<file path="src/rtl/grid_pkg.sv">
// rtl/grid_pkg.sv - shared colours, palette and geometry helpers for the grid renderer
package grid_pkg;

    localparam logic [11:0] EMPTY_COLOR = 12'h111;
    localparam logic [11:0] GRID_COLOR  = 12'h222;
    localparam logic [11:0] FLASH_COLOR = 12'hFFF;

    localparam int PAL_BITS  = 3;
    localparam int PALETTE_N = 2 ** PAL_BITS;

    localparam logic [11:0] PALETTE [0:PALETTE_N-1] = '{
        12'h000, 12'hF00, 12'h0F0, 12'h00F,
        12'hFF0, 12'hF0F, 12'h0FF, 12'hF80
    };

    function automatic int pitch_w(input int block_size, input int gap);
        return $clog2(block_size + gap);
    endfunction

    // Wider cell indices alias onto the low palette bits.
    function automatic logic [11:0] palette_color(input int idx);
        logic [PAL_BITS-1:0] i;
        i = idx[PAL_BITS-1:0];
        return PALETTE[i];
    endfunction

endpackage

</file>
<file path="src/rtl/grid_renderer_axis_tracker.sv">
// rtl/grid_renderer_axis_tracker.sv - incremental cell index/offset tracker along one screen axis
module axis_tracker
    import grid_pkg::*;
#(
    parameter int COUNT      = 20,
    parameter int BLOCK_SIZE = 17,
    parameter int GAP        = 4,
    parameter int IDX_W      = $clog2(COUNT + 1),
    parameter int OFF_W      = pitch_w(BLOCK_SIZE, GAP)
) (
    input  logic             clk,
    input  logic             rst,
    input  logic             start_i,
    input  logic             step_i,
    input  logic             clear_i,
    output logic [IDX_W-1:0] idx_o,
    output logic [OFF_W-1:0] off_o,
    output logic             act_o
);

    localparam int PITCH = BLOCK_SIZE + GAP;

    logic [IDX_W-1:0] idx_q, idx_d;
    logic [OFF_W-1:0] off_q, off_d;
    logic             act_q, act_d;

    always_comb begin
        idx_d = idx_q;
        off_d = off_q;
        act_d = act_q;
        if (start_i) begin
            act_d = 1'b1;
            idx_d = '0;
            off_d = '0;
        end else if (clear_i) begin
            act_d = 1'b0;
        end else if (step_i && act_q) begin
            if (off_q == OFF_W'(PITCH - 1)) begin
                off_d = '0;
                idx_d = idx_q + 1'b1;
                // Stepping past the last cell (trailing gap included) ends the run.
                if (idx_q == IDX_W'(COUNT - 1))
                    act_d = 1'b0;
            end else begin
                off_d = off_q + 1'b1;
            end
        end
    end

    always_ff @(posedge clk) begin
        if (rst) begin
            idx_q <= '0;
            off_q <= '0;
            act_q <= 1'b0;
        end else begin
            idx_q <= idx_d;
            off_q <= off_d;
            act_q <= act_d;
        end
    end

    assign idx_o = idx_q;
    assign off_o = off_q;
    assign act_o = act_q;

endmodule

</file>
<file path="src/rtl/grid_renderer.sv">
// rtl/grid_renderer.sv - ROWS x COLS playfield renderer driven by the VGA beam counters
module grid_renderer
    import grid_pkg::*;
#(
    parameter int ROWS         = 20,
    parameter int COLS         = 12,
    parameter int CELL_BITS    = 3,
    parameter int COL_START    = 340,
    parameter int ROW_START    = 67,
    parameter int BLOCK_SIZE   = 17,
    parameter int GAP          = 4,
    parameter int FLASH_FRAMES = 15
) (
    input  logic                          clk,
    input  logic                          rst,
    input  logic [9:0]                    counter_x,
    input  logic [9:0]                    counter_y,
    input  logic [ROWS*COLS*CELL_BITS-1:0] data,
    input  logic [ROWS-1:0]               row_flash,
    input  logic                          grid_lines_en,
    output logic [3:0]                    r_red,
    output logic [3:0]                    r_green,
    output logic [3:0]                    r_blue,
    output logic                          in_grid
);

    localparam int DATA_W = ROWS * COLS * CELL_BITS;
    localparam int SEL_W  = (DATA_W > 1) ? $clog2(DATA_W) : 1;
    localparam int RSEL_W = (ROWS > 1) ? $clog2(ROWS) : 1;
    localparam int RIDX_W = $clog2(ROWS + 1);
    localparam int CIDX_W = $clog2(COLS + 1);
    localparam int OFF_W  = pitch_w(BLOCK_SIZE, GAP);
    localparam int FC_W   = (FLASH_FRAMES > 1) ? $clog2(FLASH_FRAMES) : 1;

    logic frame_start;
    assign frame_start = (counter_x == 10'd0) && (counter_y == 10'd0);

    logic [DATA_W-1:0] data_q;
    logic [ROWS-1:0]   row_flash_q;
    logic [FC_W-1:0]   flash_cnt_q;
    logic              flash_phase_q;

    // Cell data and flash mask are sampled once per frame so a frame never tears.
    always_ff @(posedge clk) begin
        if (rst) begin
            data_q        <= '0;
            row_flash_q   <= '0;
            flash_cnt_q   <= '0;
            flash_phase_q <= 1'b0;
        end else if (frame_start) begin
            data_q      <= data;
            row_flash_q <= row_flash;
            if (flash_cnt_q == FC_W'(FLASH_FRAMES - 1)) begin
                flash_cnt_q   <= '0;
                flash_phase_q <= ~flash_phase_q;
            end else begin
                flash_cnt_q <= flash_cnt_q + 1'b1;
            end
        end
    end

    logic [RIDX_W-1:0] row_idx;
    logic [OFF_W-1:0]  row_off;
    logic              row_act;
    logic [CIDX_W-1:0] col_idx;
    logic [OFF_W-1:0]  col_off;
    logic              col_act;

    axis_tracker #(.COUNT(ROWS), .BLOCK_SIZE(BLOCK_SIZE), .GAP(GAP)) u_row (
        .clk     (clk),
        .rst     (rst),
        .start_i ((counter_x == 10'd0) && (counter_y == 10'(ROW_START))),
        .step_i  (counter_x == 10'd0),
        .clear_i (1'b0),
        .idx_o   (row_idx),
        .off_o   (row_off),
        .act_o   (row_act)
    );

    // Start outranks the line-start clear when COL_START is 0.
    axis_tracker #(.COUNT(COLS), .BLOCK_SIZE(BLOCK_SIZE), .GAP(GAP)) u_col (
        .clk     (clk),
        .rst     (rst),
        .start_i (counter_x == 10'(COL_START)),
        .step_i  (1'b1),
        .clear_i (counter_x == 10'd0),
        .idx_o   (col_idx),
        .off_o   (col_off),
        .act_o   (col_act)
    );

    logic                 active, in_cell, trailing, gap_px, flash_px;
    logic [SEL_W-1:0]     cell_base;
    logic [RSEL_W-1:0]    row_sel;
    logic [CELL_BITS-1:0] cell_idx;
    logic [11:0]          color_d, color_q;
    logic                 in_grid_d, in_grid_q;

    always_comb begin
        active    = row_act && col_act;
        in_cell   = (row_off < OFF_W'(BLOCK_SIZE)) && (col_off < OFF_W'(BLOCK_SIZE));
        trailing  = ((col_off >= OFF_W'(BLOCK_SIZE)) && (col_idx == CIDX_W'(COLS - 1))) ||
                    ((row_off >= OFF_W'(BLOCK_SIZE)) && (row_idx == RIDX_W'(ROWS - 1)));
        gap_px    = !in_cell && !trailing;
        cell_base = SEL_W'((int'(row_idx) * COLS + int'(col_idx)) * CELL_BITS);
        row_sel   = RSEL_W'(row_idx);
        cell_idx  = data_q[cell_base +: CELL_BITS];
        flash_px  = row_flash_q[row_sel] && flash_phase_q;
        color_d   = 12'h000;
        in_grid_d = 1'b0;
        if (active && in_cell) begin
            in_grid_d = 1'b1;
            if (flash_px)
                color_d = FLASH_COLOR;
            else if (cell_idx != '0)
                color_d = palette_color(int'(cell_idx));
            else
                color_d = EMPTY_COLOR;
        end else if (active && gap_px) begin
            in_grid_d = 1'b1;
            if (grid_lines_en)
                color_d = GRID_COLOR;
        end
    end

    always_ff @(posedge clk) begin
        if (rst) begin
            color_q   <= 12'h000;
            in_grid_q <= 1'b0;
        end else begin
            color_q   <= color_d;
            in_grid_q <= in_grid_d;
        end
    end

    assign r_red   = color_q[11:8];
    assign r_green = color_q[7:4];
    assign r_blue  = color_q[3:0];
    assign in_grid = in_grid_q;

endmodule
</file>
<file path="config.mk">
export PLATFORM = asap7
export DESIGN_NAME = grid_renderer
export DESIGN_NICKNAME = d
export VERILOG_FILES = /design/src/rtl/grid_pkg.sv /design/src/rtl/grid_renderer_axis_tracker.sv /design/src/rtl/grid_renderer.sv
export SDC_FILE = /design/constraint.sdc
export NUM_CORES = 2
export LEC_CHECK = 0
export ABC_AREA = 1
export ABC_CLOCK_PERIOD_IN_PS = 540
export BUFFER_PORTS_ARGS = -buffer_cell BUFx3_ASAP7_75t_R
export CORE_MARGIN = 1.2
export CORE_UTILIZATION = 45
export CORNER = BC
export DETAILED_ROUTE_END_ITERATION = 7
export MAX_ROUTING_LAYER = M5
export PLACE_DENSITY = 0.69
export SLEW_MARGIN = 10
export SYNTH_ARGS = -nofsm -noshare
export SYNTH_HDL_FRONTEND = slang
export SYNTH_SLANG_ARGS = --single-unit
</file>
<file path="constraint.sdc">
# times in ps, capacitances in fF
create_clock -name clk -period 540 [get_ports clk]
set_input_delay 54 -clock clk [delete_from_list [all_inputs] [get_ports clk]]
set_output_delay 54 -clock clk [all_outputs]
set_load 10 [all_outputs]
</file>
**Word level (Yosys, flattened, before mapping)**

Memory sizes are Yosys's and may differ from the RTL's.
Index checks and enable logic that the tools add are counted.

- Bits of input ports: 763
- Logic and storage cells: 88
- ROM bits: 96
- Flip-flop bits (word level): 779
- Output and inout port bits: 13
- Memories kept: 1

Memories:

| memory | words | width | rd ports | clocked after memory_dff | wr ports | RTL line | RTL |
|---|---|---|---|---|---|---|---|
| (no name shown) | 8 | 12 | 1 | 0 | 0 | grid_pkg.sv:24 | `return PALETTE[i];` |

- $mul: 2
- Add/subtract/negate cells: 6
- Shift operators: 1
- Bitwise gates (word level): 3
- Mux-type cells: 23
- $lt $le $gt $ge: 6
- Reductions and logical operators: 27
- Equal/unequal tests: 7

Operators with widths:

| kind | count |
|---|---|
| $shiftx A720 B11 Y3 | 1 |
| $mux W12 | 5 |
| $logic_not A10 Y1 | 2 |
| $mux W10 | 2 |
| $add A5 B1 Y5 const B | 3 |
| $eq A5 B5 Y1 const B | 3 |
| $mux W1 | 12 |
| $logic_and A1 B1 Y1 | 11 |
| $add A9 B4 Y10 | 1 |
| $eq A10 B7 Y1 const B | 1 |
| $eq A10 B9 Y1 const B | 1 |
| $ge A5 B5 Y1 const B | 2 |
| $lt A5 B5 Y1 const B | 2 |
| $mul A10 B2 Y10 const B | 1 |
| $mux W5 | 2 |
| $add A4 B1 Y4 const B | 2 |
| $eq A4 B4 Y1 const B | 2 |
| $mul A5 B2 Y7 const B | 1 |
| $lt A5 B6 Y1 const B | 1 |
| $reduce_and A2 Y1 | 3 |
| $reduce_and A3 Y1 | 2 |
| $reduce_bool A2 Y1 | 3 |
| $bmux W1 S5 | 1 |
| $ge A4 B4 Y1 const B | 1 |
| 7 further kinds | 10 |

**Depth between registers and ports, before layout**

- Depth in word-level cells: 11
- Mapped depth: 26

**Cells and area by module**

Synthesis repeated with hierarchy kept, for this count alone.

- Cells, all modules: 6999
- Area total of the unflattened synthesis: 803.125 um^2

By module, submodules not included:

| module | instances | cells each | area an instance (um^2) |
|---|---|---|---|
| grid_renderer | 1 | 6846 | 782.829 |
| axis_tracker (u_row) | 1 | 82 | 10.716 |
| axis_tracker (u_col) | 1 | 71 | 9.579 |

**Worst setup path after synthesis**

OpenSTA, ideal clock, no wires.

- Path kind: register -> register
- Start point: register u_row.idx_q[1], in the netlist u_row.idx_o[1]
- End point: register color_q[0]
- Clock period less this slack: 535.0 ps
- Data arrival time: 520.0 ps
- Data required time: 525.0 ps
- Setup slack: 5.0 ps
- Cell stages (with the launch flop): 24
- Cell sequence: DFFHQNx1 > BUFx4f > XOR2x2 > FAx1 > INVx1 > XOR2x2 > NAND2x1 > NAND2x1 > INVx2 > FAx1 > BUFx2 > INVx1 > BUFx2 > AOI21x1 > NOR2x1 > NOR2x1 > OAI21x1 > AOI21x1 > INVx1 > AOI21x1 > OAI21x1 > NAND2x2 > OR4x1 > NAND2x1

- Word-level cells in the longest chain between the ends: 11
- Elaborated cells on any way between the ends: 22

RTL lines:

| what | RTL line | RTL |
|---|---|---|
| start: declaration | grid_renderer_axis_tracker.sv:23 | `logic [IDX_W-1:0] idx_q, idx_d;` |
| start signal: assignment | grid_renderer_axis_tracker.sv:56 | `idx_q <= idx_d;` |
| $mul A5 B2 Y7 | grid_renderer.sv:105 | `cell_base = SEL_W'((int'(row_idx) * COLS + int'(col_idx)) * CELL_BITS);` |
| $add A9 B4 Y10 | grid_renderer.sv:105 |  |
| $mul A10 B2 Y10 | grid_renderer.sv:105 |  |
| $shiftx A720 B11 Y3 | grid_renderer.sv:107 | `cell_idx = data_q[cell_base +: CELL_BITS];` |
| $not A3 Y4 (not written as such) | grid_pkg.sv:24 |  |
| $mem_v2 Z8 W12 | n/a |  |
| $mux W12 (not written as such) (2 in series) | grid_pkg.sv:24 |  |
| $mux W12 | grid_renderer.sv:115 | `else if (cell_idx != '0)` |
| $mux W12 | grid_renderer.sv:113 | `if (flash_px)` |
| $mux W12 (*) | grid_renderer.sv:111 | `if (active && in_cell) begin` |
| end signal: assignment | grid_renderer.sv:131 | `color_q <= color_d;` |
| end: declaration | grid_renderer.sv:96 | `logic [11:0] color_d, color_q;` |

Every way passes the cells marked *; elsewhere a longest branch is shown, timed or not. The select of a mux whose other input is x is not followed.
A chain may end at the register's enable or synchronous reset.

**Final worst setup path**

Ends and elaborated chain as after synthesis.

==> flow_summary.yaml <==
run_status:
  status: "finished, violations left"
  violations: "max-slew violations"
routing:
  vias_per_cell: 7.78
  num_vias: 73900
  dr.pass1.iters: 4
  drt-total-wl_um: 27100
  drt_iter0_drc: 1342
  post-route-drc-count: 0
  wire_per_inst_um: 2.85
  ant_nets: 0
clock_network:
  htree_levels: 2
  cts_buffers: 43
  cts_num_sinks: 777
  cts_tree: "built"
  path_clk_slew_ps: 16
  cts_root_buffer: "BUFx16f"
  post_cts_resized: 0
  clock_latency_ps: 79
  clockBufferDepth: 3
global_routing:
  first_global_vias: 66400
  grt_max_degree: 126
  grt_usage_pct: 19.9
  use_m2_pct: 36.5
  grt_overflow: 0
  m4_usage_pct: 2.96
  globalRoutem3Util_pct: 31.5
  grt_first_pass_wirelength_um: 39500
  gr-max-usage-layer: "M2"
synthesis:
  synth_comb_area_leader: "compound AO/OA/AOI/OAI gates"
  synth-simple-area-share_pct: 20.6
  syn-cell-area_sq_um: 821
  ys_seq_elements: 777
  syn_inst: 7118
  synthTopCellsByArea: "DFFHQNx1 (28%), OA21x2 (18%), NAND2x1 (9.5%), NOR2x1 (8.4%), AOI21x1 (7.7%)"
  ys_seq_area_share_pct: 27.6
  ys_warn_count: 1
  synth_largest_area_cell: "DFFHQNx1"
  avgSynthCellArea_sq_um: 0.115
  synth_compound_gate_area_share_pct: 42.0
  synth_top_area_share_pct: 27.6
  synth_xor_area_share_pct: 0.531
  synth-adder-area-share_pct: 0.0497
  synth_cell_type_count: 40
  syn-num-nets: 7883
cells_and_area:
  layout_commonest_cell: "BUFx2"
  utilization_pct: 56.2
  final_cell_mix: "BUFx2 (1,542), OA21x2 (1,465), BUFx3 (918)"
  drive_gt1_share_pct: 46.5
  area_growth_syn_to_layout_pct: 23.7
  diodes: 0
  post-route-cell-area_sq_um: 1020
  fin_nets: 9844
floorplanning:
  dieArea_sq_um: 2040
  fp-row-count: 157
  fp.coreArea_sq_um: 1810
  io_pins: 776
  start_util_pct: 45.4
  die_x_um: 45.1
  die_y_um: 45.1
power:
  peakVddDrop_uv: 5340
  power.density_nw_per_um2: 4730
  p_leak_nw: 739
worst_setup_path:
  crit_required_ps: 600
  arrival_ps: 586
  r2r_slack_ps: 15
  setup.worst_path.end_class: "register"
  cpMostUsedCell: "NAND2x1"
  r2r_cells: 22
  cp-start-kind: "register"
  slowest_stage: "FAx1"
  r2r_start: "u_row.idx_o[1]"
  critPathKind: "register to register"
  critPathMaxFanout: 63
  r2r_end: "color_q[0]"
  slowest_delay_ps: 44
  crit_chain: "XOR2x2, FAx1, INVx1, XOR2x2, NAND2x1, NAND2x1, INVx2, FAx1, BUFx3, BUFx24, AOI21x1, NAND2x1, NAND2x1, NOR2x1, OAI21x1, AOI21x1, INVx1, AOI21x1, OAI21x1, NAND2x2, OR4x1, NAND2x1"
flow_run:
  cap_violations: 0
worst_hold_path:
  min-delay-start: "data[456]"
  min_to: "data_q[456]"
  holdCritPathClass: "input port to register"
  min_path_cells: 3
placement:
  gp_congestion: 0.680
  place_area_sq_um: 878
  io_buffer_count: 775
  dp_hpwl_um: 19000
timing:
  min_period_ps: 525
  relSlewSlack_pct: -10.1
  finClkSkew_ps: 12.3
  tightest_slew_ps: 352
  drv_slew: 104
  timing.fmax_mhz: 1900
  hold_viol: 0
  min_period_over_period_pct: 97.3
  setup_viol: 0
==> cell usage after synthesis (all sizes together) <==
library cell     n
OA21          1465
AND4            16
AO22            75
AO21           299
XNOR2            6
OR2             35
NOR2           793
NAND2          898
OR4              4
NOR3            10
AO221            4
NAND3           19
OA211           14
AND3            50
AND2            56
FA               2
AOI22           71
OR5              3
AOI211          26
DFFHQN         777
OAI21          511
AOI21          544
BUF            620
OAI22          135
XOR2            21
INV            653
OR3             11
==> layer usage <==
layer / wire [um] / share of wire [%]
M2: 10100 / 37
M3: 13200 / 49
M4: 2830 / 10
M5: 938 / 3.5
M6: 0 / 0
M7: 0 / 0
==> per-stage QoR <==
step	cells	TNS (ps)	total power (W)	hold slack (ps)	setup WS (ps)
after global placement	7877	0	0.00249	39.4	9.84
after floorplan	7118	0	0.00229	38.3	4.96
after global routing	9504	-0.0245	0.00488	3.55	-0.0245
after detailed placement	7878	-139	0.00249	41.4	-18.6
after CTS	9499	0	0.00480	0.0120	2.19
final	9504	0	0.00481	10.5	14.6
==> critical path: cells and delay by family (launching register included) <==
kind | cells | cell delay (ps)
AO/OA/AOI/OAI | 5 | 77
XOR/XNOR | 2 | 63
adder cells (fa/ha/maj) | 2 | 84
buffers and inverters | 5 | 83
flip-flops | 1 | 42
AND/OR/NAND/NOR | 8 | 113
==> cell type report <==
| class | instances | area, sq um |
|---|---|---|
| sequential | 777 | 227 |
| tap | 393 | 11.5 |
| inverter | 653 | 28.8 |
| timing repair buffer | 2536 | 205 |
| multi-input combinational | 5068 | 520 |
| clock inverter | 14 | 2.00 |
| fill | 8691 | 792 |
| clock buffer | 63 | 23.1 |
==> power breakdown <==
part | switching [W] | internal [W]
Sequential | 0.0000000189 | 0.00216
Combinational | 0.000166 | 0.000317
Clock | 0.000863 | 0.00129
Total | 0.00103 | 0.00378
==> how the worst max path moves through the flow <==
stage	from	endpoint	cells after the start
final	u_row.idx_o[1]	color_q[0]	22
after global routing	u_row.idx_o[1]	color_q[0]	22
after CTS	u_row.idx_o[0]	color_q[0]	23
after detailed placement	u_row.idx_o[0]	color_q[0]	23
after global placement	u_row.idx_o[0]	color_q[8]	22
after floorplan	u_row.idx_o[1]	color_q[0]	23
==> state kept, by name (all words and copies together), names as in the netlist <==
signal / count
u_col.idx_o: 4
row_flash_q: 20
u_row.off_o: 5
u_row.idx_o: 5
u_col.off_o: 5
in_grid: 1
u_row.act_o: 1
data_q: 720
color_q: 10
u_col.act_o: 1
flash_cnt_q: 4
flash_phase_q: 1
==> cell families (layout without fill, tap and decap cells) <==
kind of cell    after synthesis  in the layout
fa+ha+maj                     2              2
simple gates               1895           1895
xor+xnor                     27             27
buf+inv                    1273           3266
flops                       777            777
compound gates             3144           3144
==> what timing repair did <==
| action | in CTS | in global routing |
|---|---|---|
| setup buffers | 7 | 5 |
| endpoints found under the hold margin | 742 | 0 |
| pin swaps | 5 | 10 |
| hold buffers | 1537 | 0 |
| cloned | 0 | 0 |
| setup endpoints to repair | 9 | 9 |
No activity file was read; power rests on OpenSTA's default activity.
